<file path="src/rtl/clkgen_pkg.sv">
// clkgen_multi shared types: channel state encoding and config bundle.
// Optional feature macro used by this block: CLKGEN_SHADOW_EN.
package clkgen_pkg;

    localparam int CNT_W_DEF = 16;

    typedef enum logic [1:0] {
        IDLE,
        PHASE,
        HIGH,
        LOW
    } state_t;

    typedef struct packed {
        logic [CNT_W_DEF-1:0] period;
        logic [CNT_W_DEF-1:0] high;
        logic [CNT_W_DEF-1:0] phase;
    } cfg_t;

endpackage

</file>
<file path="src/rtl/clkgen_if.sv">
// Configuration write port of clkgen_multi (valid/ready plus error pulse).
// Optional feature macro used by this block: CLKGEN_SHADOW_EN.
interface clkgen_if
    import clkgen_pkg::*;
#(
    parameter int CH_W  = 2,
    parameter int CNT_W = CNT_W_DEF
);

    logic             cfg_valid;
    logic             cfg_ready;
    logic [CH_W-1:0]  cfg_ch;
    logic [CNT_W-1:0] cfg_period;
    logic [CNT_W-1:0] cfg_high;
    logic [CNT_W-1:0] cfg_phase;
    logic             cfg_err;

    modport master (
        output cfg_valid,
        output cfg_ch,
        output cfg_period,
        output cfg_high,
        output cfg_phase,
        input  cfg_ready,
        input  cfg_err
    );

    modport slave (
        input  cfg_valid,
        input  cfg_ch,
        input  cfg_period,
        input  cfg_high,
        input  cfg_phase,
        output cfg_ready,
        output cfg_err
    );

endinterface

</file>
<file path="src/rtl/clkgen_multi_chan.sv">
// One clkgen channel: IDLE/PHASE/HIGH/LOW FSM, cycle counter, config regs.
// CLKGEN_SHADOW_EN adds a shadow config adopted at the next HIGH entry.
module clkgen_chan
    import clkgen_pkg::*;
#(
    parameter int CNT_W = CNT_W_DEF
) (
    input  logic             i_clk,
    input  logic             i_rst_n,
    input  logic             i_en,
    input  logic             i_wr,
    input  logic [CNT_W-1:0] i_period,
    input  logic [CNT_W-1:0] i_high,
    input  logic [CNT_W-1:0] i_phase,
`ifdef CLKGEN_SHADOW_EN
    output logic             o_pending,
`endif
    output logic             o_clk,
    output logic             o_cyc
);

    localparam logic [CNT_W-1:0] C_ONE = CNT_W'(1);
    localparam logic [CNT_W-1:0] C_MAX = '1;

    state_t           r_state;
    state_t           w_nstate;
    logic [CNT_W-1:0] r_cnt;
    logic [CNT_W-1:0] w_ncnt;
    logic [CNT_W-1:0] r_per;
    logic [CNT_W-1:0] r_hi;
    logic [CNT_W-1:0] r_ph;
    logic [CNT_W-1:0] w_per;
    logic [CNT_W-1:0] w_hi;
    logic [CNT_W-1:0] w_ph;
    logic             w_now;
    logic             w_enter;
    logic             r_entry;
    logic             r_clk;
    logic             r_cyc;

`ifdef CLKGEN_SHADOW_EN
    logic [CNT_W-1:0] r_sh_per;
    logic [CNT_W-1:0] r_sh_hi;
    logic [CNT_W-1:0] r_sh_ph;
    logic             r_pend;
    logic             w_adopt;

    // Stopped or still-phasing channels take a write at once.
    assign w_now = i_wr && (r_state == IDLE || r_state == PHASE);
    assign o_pending = r_pend;
`else
    assign w_now = i_wr;
`endif

    // Next state and counter; a same-cycle write is the config used.
    always_comb begin
        w_per = w_now ? i_period : r_per;
        w_hi  = w_now ? i_high   : r_hi;
        w_ph  = w_now ? i_phase  : r_ph;
        w_nstate = r_state;
        w_ncnt   = (r_cnt == C_MAX) ? r_cnt : r_cnt + C_ONE;
        w_enter  = 1'b0;
`ifdef CLKGEN_SHADOW_EN
        w_adopt  = 1'b0;
`endif
        if (!i_en || w_per == '0) begin
            w_nstate = IDLE;
            w_ncnt   = '0;
        end else if (r_state == IDLE || w_now) begin
            w_ncnt = C_ONE;
            if (w_ph != '0) begin
                w_nstate = PHASE;
            end else if (w_hi == '0) begin
                w_nstate = LOW;
            end else begin
                w_nstate = HIGH;
                w_enter  = 1'b1;
            end
        end else begin
            unique case (r_state)
                PHASE: begin
                    if (r_cnt == w_ph) begin
                        w_ncnt = C_ONE;
                        if (w_hi == '0) begin
                            w_nstate = LOW;
                        end else begin
                            w_nstate = HIGH;
                            w_enter  = 1'b1;
                        end
                    end
                end
                HIGH: begin
                    if (w_hi >= w_per) begin
                        w_ncnt = r_cnt;
`ifdef CLKGEN_SHADOW_EN
                        if (r_pend) begin
                            w_adopt = 1'b1;
                            w_ncnt  = C_ONE;
                            if (r_sh_per == '0) begin
                                w_nstate = IDLE;
                            end else if (r_sh_hi == '0) begin
                                w_nstate = LOW;
                            end
                        end
`endif
                    end else if (r_cnt == w_hi) begin
                        w_nstate = LOW;
                        w_ncnt   = C_ONE;
                    end
                end
                LOW: begin
                    if (r_cnt == w_per - w_hi) begin
                        w_ncnt = C_ONE;
`ifdef CLKGEN_SHADOW_EN
                        if (r_pend) begin
                            w_adopt = 1'b1;
                            if (r_sh_per == '0) begin
                                w_nstate = IDLE;
                            end else if (r_sh_hi == '0) begin
                                w_nstate = LOW;
                            end else begin
                                w_nstate = HIGH;
                                w_enter  = 1'b1;
                            end
                        end else
`endif
                        if (w_hi == '0) begin
                            w_nstate = LOW;
                        end else begin
                            w_nstate = HIGH;
                            w_enter  = 1'b1;
                        end
                    end
                end
                default: begin
                end
            endcase
        end
`ifdef CLKGEN_SHADOW_EN
        if (r_pend && w_nstate == IDLE) begin
            w_adopt = 1'b1;
        end
`endif
    end

    // State, counter, config and the registered output pair.
    always_ff @(posedge i_clk) begin
        if (!i_rst_n) begin
            r_state <= IDLE;
            r_cnt   <= '0;
            r_per   <= '0;
            r_hi    <= '0;
            r_ph    <= '0;
            r_entry <= 1'b0;
            r_clk   <= 1'b0;
            r_cyc   <= 1'b0;
`ifdef CLKGEN_SHADOW_EN
            r_sh_per <= '0;
            r_sh_hi  <= '0;
            r_sh_ph  <= '0;
            r_pend   <= 1'b0;
`endif
        end else begin
            r_state <= w_nstate;
            r_cnt   <= w_ncnt;
            r_entry <= w_enter;
            r_clk   <= (r_state == HIGH);
            r_cyc   <= r_entry;
            if (w_now) begin
                r_per <= i_period;
                r_hi  <= i_high;
                r_ph  <= i_phase;
            end
`ifdef CLKGEN_SHADOW_EN
            else if (i_wr) begin
                r_sh_per <= i_period;
                r_sh_hi  <= i_high;
                r_sh_ph  <= i_phase;
                r_pend   <= 1'b1;
            end
            if (w_adopt) begin
                r_per  <= r_sh_per;
                r_hi   <= r_sh_hi;
                r_ph   <= r_sh_ph;
                r_pend <= 1'b0;
            end
`endif
        end
    end

    assign o_clk = r_clk;
    assign o_cyc = r_cyc;

endmodule

</file>
<file path="src/rtl/clkgen_multi.sv">
// Multi-channel programmable clock/pulse generator top: config decode.
// Optional feature macro: CLKGEN_SHADOW_EN (shadowed config writes).
module clkgen_multi
    import clkgen_pkg::*;
#(
    parameter int NUM_CH = 4,
    parameter int CNT_W  = CNT_W_DEF,
    parameter int CH_W   = (NUM_CH > 1) ? $clog2(NUM_CH) : 1
) (
    input  logic              clk,
    input  logic              rst_n,
    input  logic [NUM_CH-1:0] en,
    clkgen_if.slave           cfg,
    output logic [NUM_CH-1:0] clk_out,
    output logic [NUM_CH-1:0] cyc_start
);

    logic [CH_W-1:0]   w_ch;
    logic [NUM_CH-1:0] w_wr;
    logic              w_bad;
    logic              w_ready;
    logic              w_acc;
    logic              r_err;
`ifdef CLKGEN_SHADOW_EN
    logic [NUM_CH-1:0] w_pend;
`endif

    assign w_ch = cfg.cfg_ch;

    // Channel select decode, out-of-range detect and write accept.
    always_comb begin
        w_wr    = '0;
        w_bad   = 1'b1;
        w_ready = 1'b1;
        for (int i = 0; i < NUM_CH; i++) begin
            if (int'(w_ch) == i) begin
                w_bad = 1'b0;
`ifdef CLKGEN_SHADOW_EN
                w_ready = ~w_pend[i];
`endif
            end
        end
        w_acc = cfg.cfg_valid && w_ready;
        for (int i = 0; i < NUM_CH; i++) begin
            w_wr[i] = w_acc && (int'(w_ch) == i);
        end
    end

    // Dropped out-of-range write reported one cycle later.
    always_ff @(posedge clk) begin
        if (!rst_n) begin
            r_err <= 1'b0;
        end else begin
            r_err <= w_acc && w_bad;
        end
    end

    assign cfg.cfg_ready = w_ready;
    assign cfg.cfg_err   = r_err;

    for (genvar g = 0; g < NUM_CH; g++) begin : g_ch
        clkgen_chan #(
            .CNT_W(CNT_W)
        ) u_chan (
            .i_clk    (clk),
            .i_rst_n  (rst_n),
            .i_en     (en[g]),
            .i_wr     (w_wr[g]),
            .i_period (cfg.cfg_period),
            .i_high   (cfg.cfg_high),
            .i_phase  (cfg.cfg_phase),
`ifdef CLKGEN_SHADOW_EN
            .o_pending(w_pend[g]),
`endif
            .o_clk    (clk_out[g]),
            .o_cyc    (cyc_start[g])
        );
    end

endmodule
</file>
<file path="src/flat_wrapper.sv">
// flat-port wrapper written by rule: the top's interface ports become plain ports
module clkgen_multi_flat import clkgen_pkg::*;
#(
    parameter int NUM_CH = 4,
    parameter int CNT_W  = CNT_W_DEF,
    parameter int CH_W   = (NUM_CH > 1) ? $clog2(NUM_CH) : 1
)
  (clk, rst_n, en, clk_out, cyc_start, cfg_cfg_valid, cfg_cfg_ch, cfg_cfg_period, cfg_cfg_high, cfg_cfg_phase, cfg_cfg_ready, cfg_cfg_err);
  clkgen_if #(.CH_W(CH_W), .CNT_W(CNT_W)) cfg_i ();
  input  logic clk;
  input  logic rst_n;
  input  logic [NUM_CH-1:0] en;
  output logic [NUM_CH-1:0] clk_out;
  output logic [NUM_CH-1:0] cyc_start;
  input wire logic [$bits(cfg_i.cfg_valid)-1:0] cfg_cfg_valid;
  input wire logic [$bits(cfg_i.cfg_ch)-1:0] cfg_cfg_ch;
  input wire logic [$bits(cfg_i.cfg_period)-1:0] cfg_cfg_period;
  input wire logic [$bits(cfg_i.cfg_high)-1:0] cfg_cfg_high;
  input wire logic [$bits(cfg_i.cfg_phase)-1:0] cfg_cfg_phase;
  output wire logic [$bits(cfg_i.cfg_ready)-1:0] cfg_cfg_ready;
  output wire logic [$bits(cfg_i.cfg_err)-1:0] cfg_cfg_err;
  assign cfg_i.cfg_valid = cfg_cfg_valid;
  assign cfg_i.cfg_ch = cfg_cfg_ch;
  assign cfg_i.cfg_period = cfg_cfg_period;
  assign cfg_i.cfg_high = cfg_cfg_high;
  assign cfg_i.cfg_phase = cfg_cfg_phase;
  assign cfg_cfg_ready = cfg_i.cfg_ready;
  assign cfg_cfg_err = cfg_i.cfg_err;
  clkgen_multi #(.NUM_CH(NUM_CH), .CNT_W(CNT_W), .CH_W(CH_W)) u_core (.clk(clk), .rst_n(rst_n), .en(en), .cfg(cfg_i), .clk_out(clk_out), .cyc_start(cyc_start));
endmodule
</file>
<file path="config.mk">
export PLATFORM = asap7
export DESIGN_NAME = clkgen_multi_flat
export DESIGN_NICKNAME = d
export VERILOG_FILES = /design/src/rtl/clkgen_pkg.sv /design/src/rtl/clkgen_if.sv /design/src/rtl/clkgen_multi_chan.sv /design/src/rtl/clkgen_multi.sv /design/src/flat_wrapper.sv
export SDC_FILE = /design/constraint.sdc
export NUM_CORES = 1
export LEC_CHECK = 0
export ABC_AREA = 1
export BUFFER_PORTS_ARGS = -buffer_cell BUFx4_ASAP7_75t_R
export CAP_MARGIN = 20
export CORE_ASPECT_RATIO = 0.6
export CORE_MARGIN = 1.5
export CORE_UTILIZATION = 30
export CORNER = BC
export DETAILED_ROUTE_END_ITERATION = 16
export GPL_TIMING_DRIVEN = 0
export HOLD_SLACK_MARGIN = 6.0
export REMOVE_ABC_BUFFERS = 1
export SLEW_MARGIN = 20
export SYNTH_ARGS = -nofsm -noshare
export SYNTH_HDL_FRONTEND = slang
export SYNTH_SLANG_ARGS = --single-unit
</file>
<file path="constraint.sdc">
# times in ps, capacitances in fF
create_clock -name clk -period 490 [get_ports clk]
set_input_delay 73.5 -clock clk [delete_from_list [all_inputs] [get_ports clk]]
set_output_delay 73.5 -clock clk [all_outputs]
set_load 10 [all_outputs]
</file>
==> results_dict.tcl, run 1 <==
set metrics [dict create \
    status "completed" \
    cap_violations 0 \
    synth_seq_area_share 0.235 \
    root_buffer "BUFx16f" \
    power_frac_clock 0.262 \
    final_hold_viol_count 0 \
    drive_above_1_share 0.249 \
    grt_max_degree 56 \
    wl_per_cell_um 2.96 \
    cts_buffer_depth 3 \
    drt_iter0_markers 337 \
    p_per_area_mw_per_mm2 7870 \
    syn_inst 2911 \
    dp.final_hpwl_um 7440 \
    clkLatencyLatePin_ps 65 \
    slew_violations 0 \
    synth_top_area_frac 0.235 \
    final.setup_skew_ps 5.74 \
    final.min_clock_period_ps 488 \
    avgSynthCellArea_um2 0.118 \
    route.m3.wl_um 3520 \
    sw_frac_of_total 0.369 \
    rows 96 \
    ys_ff_latch 276 \
    cts.sinks 276 \
    ys.warnings.count 1 \
    postSynth.asyncResetShare 0 \
    fillCellCount 5228 \
    tightestPinTransition_ps 261 \
    ant_nets 0 \
    ios 67 \
    wl_m2_um 4460 \
    finalNonFillerCells 3246 \
    p_seq_frac 0.312 \
    pwr-share-comb 0.426 \
    avgViaCountPerCell 7.79 \
    setup_viol 0 \
    gp_congestion 0.605 \
    synth_cell_types 44 \
    cts_tree "built" \
    die_x_um 46.7 \
    power.leakage_uw 0.253 \
    clkTransAtPathRegs_ps 18 \
    drc_errors 0 \
    fmax_mhz 2050 \
    start_util 0.303 \
    final_core_util 0.327 \
    die_h_um 29.2 \
    drt_pass1_iterations 4 \
    relSlewSlack 0.184 \
    dp.cells 3125 \
    vias 25298 \
    overflow 0 \
    p_sw_uw 1070 \
    grt_pass1_wl_um 13400 \
    synthesis.area_um2 343 \
    ff_latch_area_um2 80.5 \
    fp.coreArea_mm2 0.00113 \
    internal-power_uw 1840 \
    cp_max_fo 41 \
    htree_levels 1 \
    synth_flop_cell "DFFHQNx1" \
    start_kind "primary input" \
    grt_usage 0.0812 \
    arrival_ps 537 \
    wl_um 9590 \
    crit_path_end_kind "flop" \
    grt_pass1_vias 20576 \
    path_class "in2reg" \
    dieArea_mm2 0.00136 \
    area_growth_syn_to_layout_pct 7.80 \
    required_ps 539 \
    dr_wl_m4_um 1390 \
    vdd_ir_drop_max_v 0.00358 \
    hp-class "reg2reg" \
    io_buffers 64 \
    cts_buffers 15 \
    nNetsFinal 3058 \
    rsz0062_at_grt "no" \
    synthTopCellsByCount "NOR2x1, NAND2x1, INVx1" \
    synth.most_common_cell "NOR2x1" \
    timing.final.crit_share 0.996 \
    synthTopCellsByArea "DFFHQNx1, XOR2x2, NOR2x1, NAND2x1, OAI21x1" \
    multi_input_area_um2 238 \
    diodes 0 \
    netlist.top_cell.by_area "DFFHQNx1" \
]
path summary, 6_finish.rpt:
kind | depth (start not counted) | startpoint | slack, ps | to
setup reg to reg | 21 | u_core.g_ch[1].u_chan.r_hi[0] | 114 | u_core.g_ch[1].u_chan.r_cnt[10]
hold / removal | 1 | u_core.g_ch[2].u_chan.r_entry | 33 | u_core.g_ch[2].u_chan.o_cyc
hold reg to reg | 1 | u_core.g_ch[2].u_chan.r_entry | 33 | u_core.g_ch[2].u_chan.o_cyc
setup / recovery | 23 | cfg_cfg_ch[1] | 2 | u_core.g_ch[2].u_chan.r_cnt[2]
metal layers:
layer	share of wire	track usage
M2	0.47	0.231
M3	0.37	0.122
M4	0.15	0.0382
M5	0.022	0.0114
M6	0.00010	0
M7	0	0
cells in the final DEF, fill, tap and decap left out, types with 22 or more instances in the layout:
cell / netlist / routed
OAI21x1: 269 / 269
AND2x2: 108 / 108
BUFx4: 0 / 63
INVx1: 361 / 359
AO21x1: 153 / 153
AND3x1: 32 / 32
DFFHQNx1: 276 / 276
AOI21x1: 154 / 155
NAND2x1: 383 / 381
OR4x1: 22 / 22
NOR2x1: 450 / 450
XNOR2x2: 57 / 57
BUFx3: 18 / 72
XOR2x2: 281 / 281
NAND3x1: 44 / 44
AND5x1: 22 / 22
AND4x1: 38 / 38
OA21x2: 38 / 38
through the flow:
stage / setup WS (ps) / instance area (um2) / TNS (ps) / hold slack [ps] / total power [uW]
2_1_floorplan: -124 / 334 / -19755 / 32.8 / 1980
4_1_cts: 0.285 / 367 / 0 / 33.2 / 2910
3_3_place_gp: -355 / 347 / -68462 / 33.2 / 2150
5_1_grt: 2.83 / 370 / 0 / 33.9 / 2990
3_5_place_dp: -304 / 352 / -19237 / 33.2 / 2140
6_report: 1.97 / 370 / 0 / 33.3 / 2910
layout make-up:
type / instances / area share
Tap cell: 241 / 0.0190
Timing Repair Buffer: 161 / 0.0509
Inverter: 372 / 0.0454
Multi-Input combinational cell: 2166 / 0.644
Clock buffer: 18 / 0.0179
Clock inverter: 7 / 0.00450
Sequential cell: 276 / 0.218
Timing Repair inverter: 3 / 0.000867
Tie cell: 2 / 0.000237
registers in the layout, summed over array words and instances, names as in the netlist:
| signal | cells |
|---|---|
| u_core.g_ch.u_chan.r_cnt | 64 |
| u_core.g_ch.u_chan.r_hi | 64 |
| u_core.g_ch.u_chan.r_per | 64 |
| u_core.g_ch.u_chan.r_ph | 64 |
| u_core.g_ch.u_chan.r_state | 8 |
| u_core.g_ch.u_chan.o_clk | 4 |
| u_core.g_ch.u_chan.o_cyc | 4 |
| u_core.g_ch.u_chan.r_entry | 4 |
timing repair:
action / in CTS / in global routing
resized for setup: 20 / 2
pin swaps: 29 / 5
gates cloned: 10 / 4
hold buffers: 0 / 0
setup buffers: 57 / 25
endpoints found under the setup margin: 76 / 60
worst max-delay path, cell delays in order:
cell and delay, ps:
BUFx4 20, NAND2x2 25, BUFx16f 26, INVx4 15, NAND2x2 16, BUFx16f 20, BUFx16f 28, OAI21x1 19
NAND2x1 21, INVx2 10, NOR2x1 15, NAND2x1 14, BUFx3 16, OAI21x1 11, AOI21x1 9, NAND2x1 13
XNOR2x2 26, NAND2x1 8, NOR2x1 11, NAND3x1 19, AOI21x1 20, AO21x2 32, NOR2x1 11
power by group through the flow:
| stage | Combinational [uW] | Sequential, uW | Clock (uW) |
|---|---|---|---|
| 3_5_place_dp | 1200 | 939 | 0 |
| 2_1_floorplan | 1050 | 938 | 0 |
| 4_1_cts | 1230 | 910 | 768 |
| 6_report | 1240 | 909 | 763 |
| 5_1_grt | 1290 | 909 | 791 |
| 3_3_place_gp | 1210 | 940 | 0 |
cell families (layout without fill, tap and decap cells):
family,after synthesis,count (layout),synth area share
AO/OA/AOI/OAI,624,626,0.198
XOR/XNOR,341,341,0.160
adder cells (fa/ha/maj),17,17,0.00735
buffers and inverters,476,561,0.0753
flip-flops,276,276,0.235
other,2,2,0.000255
AND/OR/NAND/NOR,1175,1182,0.324
No activity file was read; power rests on OpenSTA's default activity.
==> inputs of run 2 (changes only) <==
==> constraint.sdc (replaced) <==
# times in ps, capacitances in fF
create_clock -name clk -period 465 [get_ports clk]
set_input_delay 69.75 -clock clk [delete_from_list [all_inputs] [get_ports clk]]
set_output_delay 69.75 -clock clk [all_outputs]
set_load 10 [all_outputs]
==> run 2 against run 1 <==
  * First-iteration DRC count is 8.9% higher
  * Sequential power is 5.4% higher
  * Core utilization is 0.35 points higher
  * Count of clock-buffer cells in the layout stayed put
  * Non-clock buffer count is 27 higher
  * Global-route usage is 0.11 points higher
  * Power is 6.0% higher
==> results_dict.tcl, run 2 (synthesis results as in run 1) <==
set metrics [dict create \
    tightestPinTransition_ps 212 \
    most-common-layout-cells "NOR2x1, NAND2x1, INVx1, XOR2x2, DFFHQNx1" \
    clkTransAtPathRegs_ps 19 \
    setup.worst_path.start "cfg_cfg_ch[1]" \
    hold_start "u_core.g_ch[1].u_chan.r_entry" \
    drt_iter0_markers 367 \
    start_util 0.303 \
    cts_buffer_depth 3 \
    drive_above_1_share 0.261 \
    root_buffer "BUFx16f" \
    fp.coreArea_mm2 0.00113 \
    cts_tree "built" \
    rsz0062_at_grt "yes" \
    final_common_cell "NOR2x1" \
    r2r-start "u_core.g_ch[1].u_chan.r_hi[0]" \
    grt_usage 0.0823 \
    drt_pass1_iterations 4 \
    setup_viol 0 \
    grt_pass1_vias 20751 \
    dieArea_mm2 0.00136 \
    critical_path.max_stage_delay_ps 33 \
    avgViaCountPerCell 7.76 \
    grt_max_degree 56 \
    multi_input_area_um2 239 \
    cp_max_fo 24 \
    fin_setup_tns_ps 0 \
    nNetsFinal 3084 \
    cts_buffers 15 \
    overflow 0 \
    ant_nets 0 \
    final.min_clock_period_ps 459 \
    cap_violations 0 \
    slew_violations 0 \
    diodes 0 \
    ff_latch_area_um2 80.5 \
    required_ps 514 \
    p_per_area_mw_per_mm2 8260 \
    dp.final_hpwl_um 7440 \
    cts.sinks 276 \
    start_kind "primary input" \
    clkLatencyLatePin_ps 65 \
    fillCellCount 5222 \
    wl_per_cell_um 2.95 \
    rows 96 \
    die_x_um 46.7 \
    io_buffers 64 \
    die_h_um 29.2 \
    final_hold_viol_count 0 \
    final_core_util 0.330 \
    fmax_mhz 2180 \
    cp_cell_sequence "BUFx4 > NAND2x2 > BUFx16f > INVx4 > NAND2x2 > BUFx16f > BUFx16f > OAI21x1 > NAND2x1 > INVx2 > NOR2x1 > NAND2x1 > BUFx3 > OAI21x1 > AOI21x1 > NAND2x1 > XNOR2x2 > NAND2x1 > NOR2x1 > NAND3x1 > AOI21x1 > AO21x2 > NOR2x1" \
    crit_top_cell "NAND2x1" \
    path_class "in2reg" \
    htree_levels 1 \
    hp-class "reg2reg" \
    timing.final.crit_share 0.987 \
    dp.cells 3125 \
    vias 25382 \
    area_growth_syn_to_layout_pct 8.97 \
    wl_um 9660 \
    grt_pass1_wl_um 13600 \
    power.leakage_uw 0.259 \
    vdd_ir_drop_max_v 0.00378 \
    crit_path_end_kind "flop" \
    finalNonFillerCells 3272 \
    relSlewSlack 0.338 \
    critPathSlowestCell "AO21x2" \
    status "completed" \
    final.setup_skew_ps 6.06 \
    arrival_ps 508 \
    ios 67 \
    drc_errors 0 \
    gp_congestion 0.605 \
]
[run 2: cell types whose count changed in the layout (fill, tap and decap cells not counted), moves of 2 or more]
cell     before  now
NOR2x2       19   22
BUFx3        72   87
BUFx8         2    5
NOR2x1      450  446
BUFx4f        2    4
NAND2x2      21   34
BUFx6f       10   18
NAND2x1     381  367
[run 2: final cells by class]
cell class | instances | share of cell area
clock inverter | 7 | 0.00445
multi-input combinational | 2164 | 0.639
tap | 241 | 0.0188
timing repair buffer | 188 | 0.0587
tie | 2 | 0.000234
timing repair inverter | 4 | 0.00109
sequential | 276 | 0.215
clock buffer | 18 | 0.0177
inverter | 372 | 0.0449
[run 2: path summary, 6_finish.rpt]
| kind | depth (start not counted) | end | slack, ps |
|---|---|---|---|
| worst max-delay path | 23 | u_core.g_ch[2].u_chan.r_cnt[2] | 6 |
| worst min-delay path | 1 | u_core.g_ch[1].u_chan.o_cyc | 33 |
| worst max register to register | 19 | u_core.g_ch[1].u_chan.r_cnt[5] | 110 |
| worst min register to register | 1 | u_core.g_ch[1].u_chan.o_cyc | 33 |
[run 2: what timing repair did]
item                       in CTS  in global routing
cloned                         14                  2
pin swaps                      41                 13
setup endpoints to repair      76                 71
setup buffers                  89                 17
hold buffers                    0                  0
gates resized for setup        34                  9
[run 2: where the power goes]
| part | internal (uW) | switching [uW] | total (uW) | leakage [uW] |
|---|---|---|---|---|
| combinational | 566 | 758 | 1320 | 0.206 |
| clock | 441 | 364 | 805 | 0.00754 |
| sequential | 938 | 19.3 | 958 | 0.0452 |
| total | 1950 | 1140 | 3090 | 0.259 |
[run 2: through the flow]
step                      total power [uW]  hold slack, ps  area [um2]  setup WS (ps)
after detailed placement              2260            33.2         352           -325
after global placement                2260            33.2         347           -377
after global routing                  3170            33.1         374          -1.09
after floorplan                       2090            32.8         334           -145
after CTS                             3080            29.5         371          0.162
final                                 3090            32.7         374           6.08
[run 2: worst max-delay path: cells and delay by family]
| kind | cells | cell delay, ps |
|---|---|---|
| and+or+nand+nor | 10 | 151 |
| buffers and inverters | 7 | 128 |
| AOI/OAI and AO/OA | 5 | 86 |
| xor gates and xnor gates | 1 | 26 |
[run 2: per-layer routing]
metal	wire (um)	GRT usage
M2	4490	0.234
M3	3570	0.125
M4	1400	0.0386
M5	195	0.0110
M6	0	0
M7	0	0
==> inputs of run 3 (changes only) <==
--- a/config.mk
+++ b/config.mk
@@ -12,6 +12,7 @@
 export CORE_MARGIN = 1.5
 export CORE_UTILIZATION = 30
 export CORNER = BC
+export CTS_BUF_LIST = BUFx8_ASAP7_75t_R BUFx16f_ASAP7_75t_R
 export DETAILED_ROUTE_END_ITERATION = 16
 export GPL_TIMING_DRIVEN = 0
 export HOLD_SLACK_MARGIN = 6.0
==> run 3 against run 2 <==
  * Non-clock buffer count grew 9
  * Critical path depth unchanged
  * Sequential share of layout area rose by 0.051 points
  * Via count up 0.61%
  * Critical path type unchanged
==> results_dict.tcl, run 3 (synthesis results as in run 1) <==
set metrics [dict create \
    area_growth_syn_to_layout_pct 8.71 \
    cts.sinks 276 \
    power_frac_clock 0.232 \
    p_seq_frac 0.322 \
    fp.coreArea_mm2 0.00113 \
    wl_per_cell_um 2.97 \
    drt_iter0_markers 436 \
    dp.final_hpwl_um 7440 \
    required_ps 510 \
    final_core_util 0.330 \
    drive_above_1_share 0.263 \
    grt_max_degree 56 \
    grt_pass1_wl_um 13600 \
    critical_path.max_stage_delay_ps 34 \
    cp_cell_sequence "BUFx4 > NAND2x2 > BUFx16f > INVx4 > NAND2x2 > BUFx16f > BUFx16f > OAI21x1 > NAND2x1 > INVx2 > NOR2x1 > NAND2x1 > BUFx3 > OAI21x1 > AOI21x1 > NAND2x1 > XNOR2x2 > NAND2x1 > NOR2x1 > NAND3x1 > AOI21x1 > AO21x2 > NOR2x1" \
    gp_congestion 0.605 \
    most-common-layout-cells "NOR2x1, NAND2x1, INVx1, XOR2x2, DFFHQNx1" \
    whs_ps 33.0 \
    internal-power_uw 1830 \
    cts_buffer_depth 3 \
    finalNonFillerCells 3281 \
    clkLatencyLatePin_ps 63 \
    vdd_ir_drop_max_v 0.00357 \
    status "completed" \
    htree_levels 1 \
    setup_viol 0 \
    grt_pass1_vias 20813 \
    ios 67 \
    ant_nets 0 \
    final_hold_viol_count 0 \
    clkTransAtPathRegs_ps 17 \
    power.leakage_uw 0.258 \
    start_util 0.303 \
    drt_pass1_iterations 4 \
    final.min_clock_period_ps 462 \
    crit_top_cell "NAND2x1" \
    die_x_um 46.7 \
    rows 96 \
    relSlewSlack 0.343 \
    die_h_um 29.2 \
    slew_violations 0 \
    fillCellCount 5256 \
    fmax_mhz 2170 \
    cts_buffers 15 \
    dieArea_mm2 0.00136 \
    vias 25538 \
    tightestPinTransition_ps 210 \
    start_kind "primary input" \
    p_per_area_mw_per_mm2 7980 \
    critPathSlowestCell "AO21x2" \
    crit_path_end_kind "flop" \
    drc_errors 0 \
    arrival_ps 506 \
    io_buffers 64 \
    nNetsFinal 3093 \
    dp.cells 3125 \
    pwr-share-comb 0.447 \
    timing.final.crit_share 0.993 \
    wl_um 9740 \
    hp-class "reg2reg" \
    cap_violations 0 \
    sw_frac_of_total 0.385 \
    cts_tree "built" \
    cp_max_fo 24 \
    root_buffer "BUFx16f" \
    final.setup_skew_ps 8.60 \
    grt_usage 0.0827 \
    path_class "in2reg" \
    overflow 0 \
    diodes 0 \
    p_sw_uw 1140 \
    final_common_cell "NOR2x1" \
    avgViaCountPerCell 7.78 \
]
==> run 3: changes by cell type in the layout (fill, tap and decap cells not counted), sizes merged <==
| cell | previous run | this run |
|---|---|---|
| NOR2 | 468 | 469 |
| INV | 379 | 381 |
| BUF | 206 | 213 |
| AOI21 | 155 | 154 |
==> run 3: worst max-delay path: cells and delay by family <==
family | cells | cell delay, ps
compound gates | 5 | 91
xor+xnor | 1 | 26
simple gates | 10 | 154
buf+inv | 7 | 125
==> run 3: path summary, 6_finish.rpt <==
kind	startpoint	endpoint	slack [ps]	depth (start not counted)
setup / recovery	cfg_cfg_ch[1]	u_core.g_ch[2].u_chan.r_cnt[2]	3	23
hold reg to reg	u_core.g_ch[1].u_chan.r_entry	u_core.g_ch[1].u_chan.o_cyc	33	1
hold / removal	u_core.g_ch[1].u_chan.r_entry	u_core.g_ch[1].u_chan.o_cyc	33	1
setup reg to reg	u_core.g_ch[1].u_chan.r_hi[0]	u_core.g_ch[1].u_chan.r_cnt[7]	104	21
==> run 3: cell type report <==
class | instances | area [um2] | area share
clock inverters | 9 | 1.76 | 0.00473
clock buffers | 16 | 4.99 | 0.0134
flip-flops and latches | 276 | 80.5 | 0.216
repair buffers | 197 | 22.8 | 0.0612
tie cells | 2 | 0.0875 | 0.000235
inverters | 372 | 16.8 | 0.0450
multi-input cells | 2164 | 239 | 0.640
well taps | 241 | 7.03 | 0.0188
repair inverters | 4 | 0.408 | 0.00109
==> run 3: power by group through the flow <==
stage	registers (uW)	clock network, uW	logic, uW
final	957	689	1330
after global routing	958	714	1380
after CTS	959	689	1320
after detailed placement	989	0	1270
after global placement	990	0	1270
after floorplan	988	0	1100
==> run 3: per-layer routing <==
metal / wire [um] / vias to the layer above / GRT usage
M5: 191 / 0 / 0.0108
M6: 0 / 0 / 0
M3: 3590 / 1631 / 0.125
M1: - / 9473 / -
M7: 0 / - / 0
M2: 4500 / 14317 / 0.234
M4: 1460 / 117 / 0.0403
==> run 3: what timing repair did <==
| action | in CTS | in global routing |
|---|---|---|
| hold buffers | 0 | 0 |
| resized for setup | 39 | 1 |
| hold endpoints to repair | 0 | 0 |
| endpoints found under the setup margin | 76 | 74 |
| gates cloned | 16 | 3 |
| pin swaps | 50 | 4 |
| setup buffers | 94 | 18 |
==> run 3: through the flow <==
stage / setup WS [ps] / setup TNS (ps) / area [um2] / power [uW]
final: 3.21 / 0 / 373 / 2970
after global routing: -0.849 / -1.16 / 373 / 3050
after CTS: -1.63 / -2.92 / 370 / 2960
after detailed placement: -325 / -21803 / 352 / 2260
after global placement: -377 / -73699 / 347 / 2260
after floorplan: -145 / -24621 / 334 / 2090
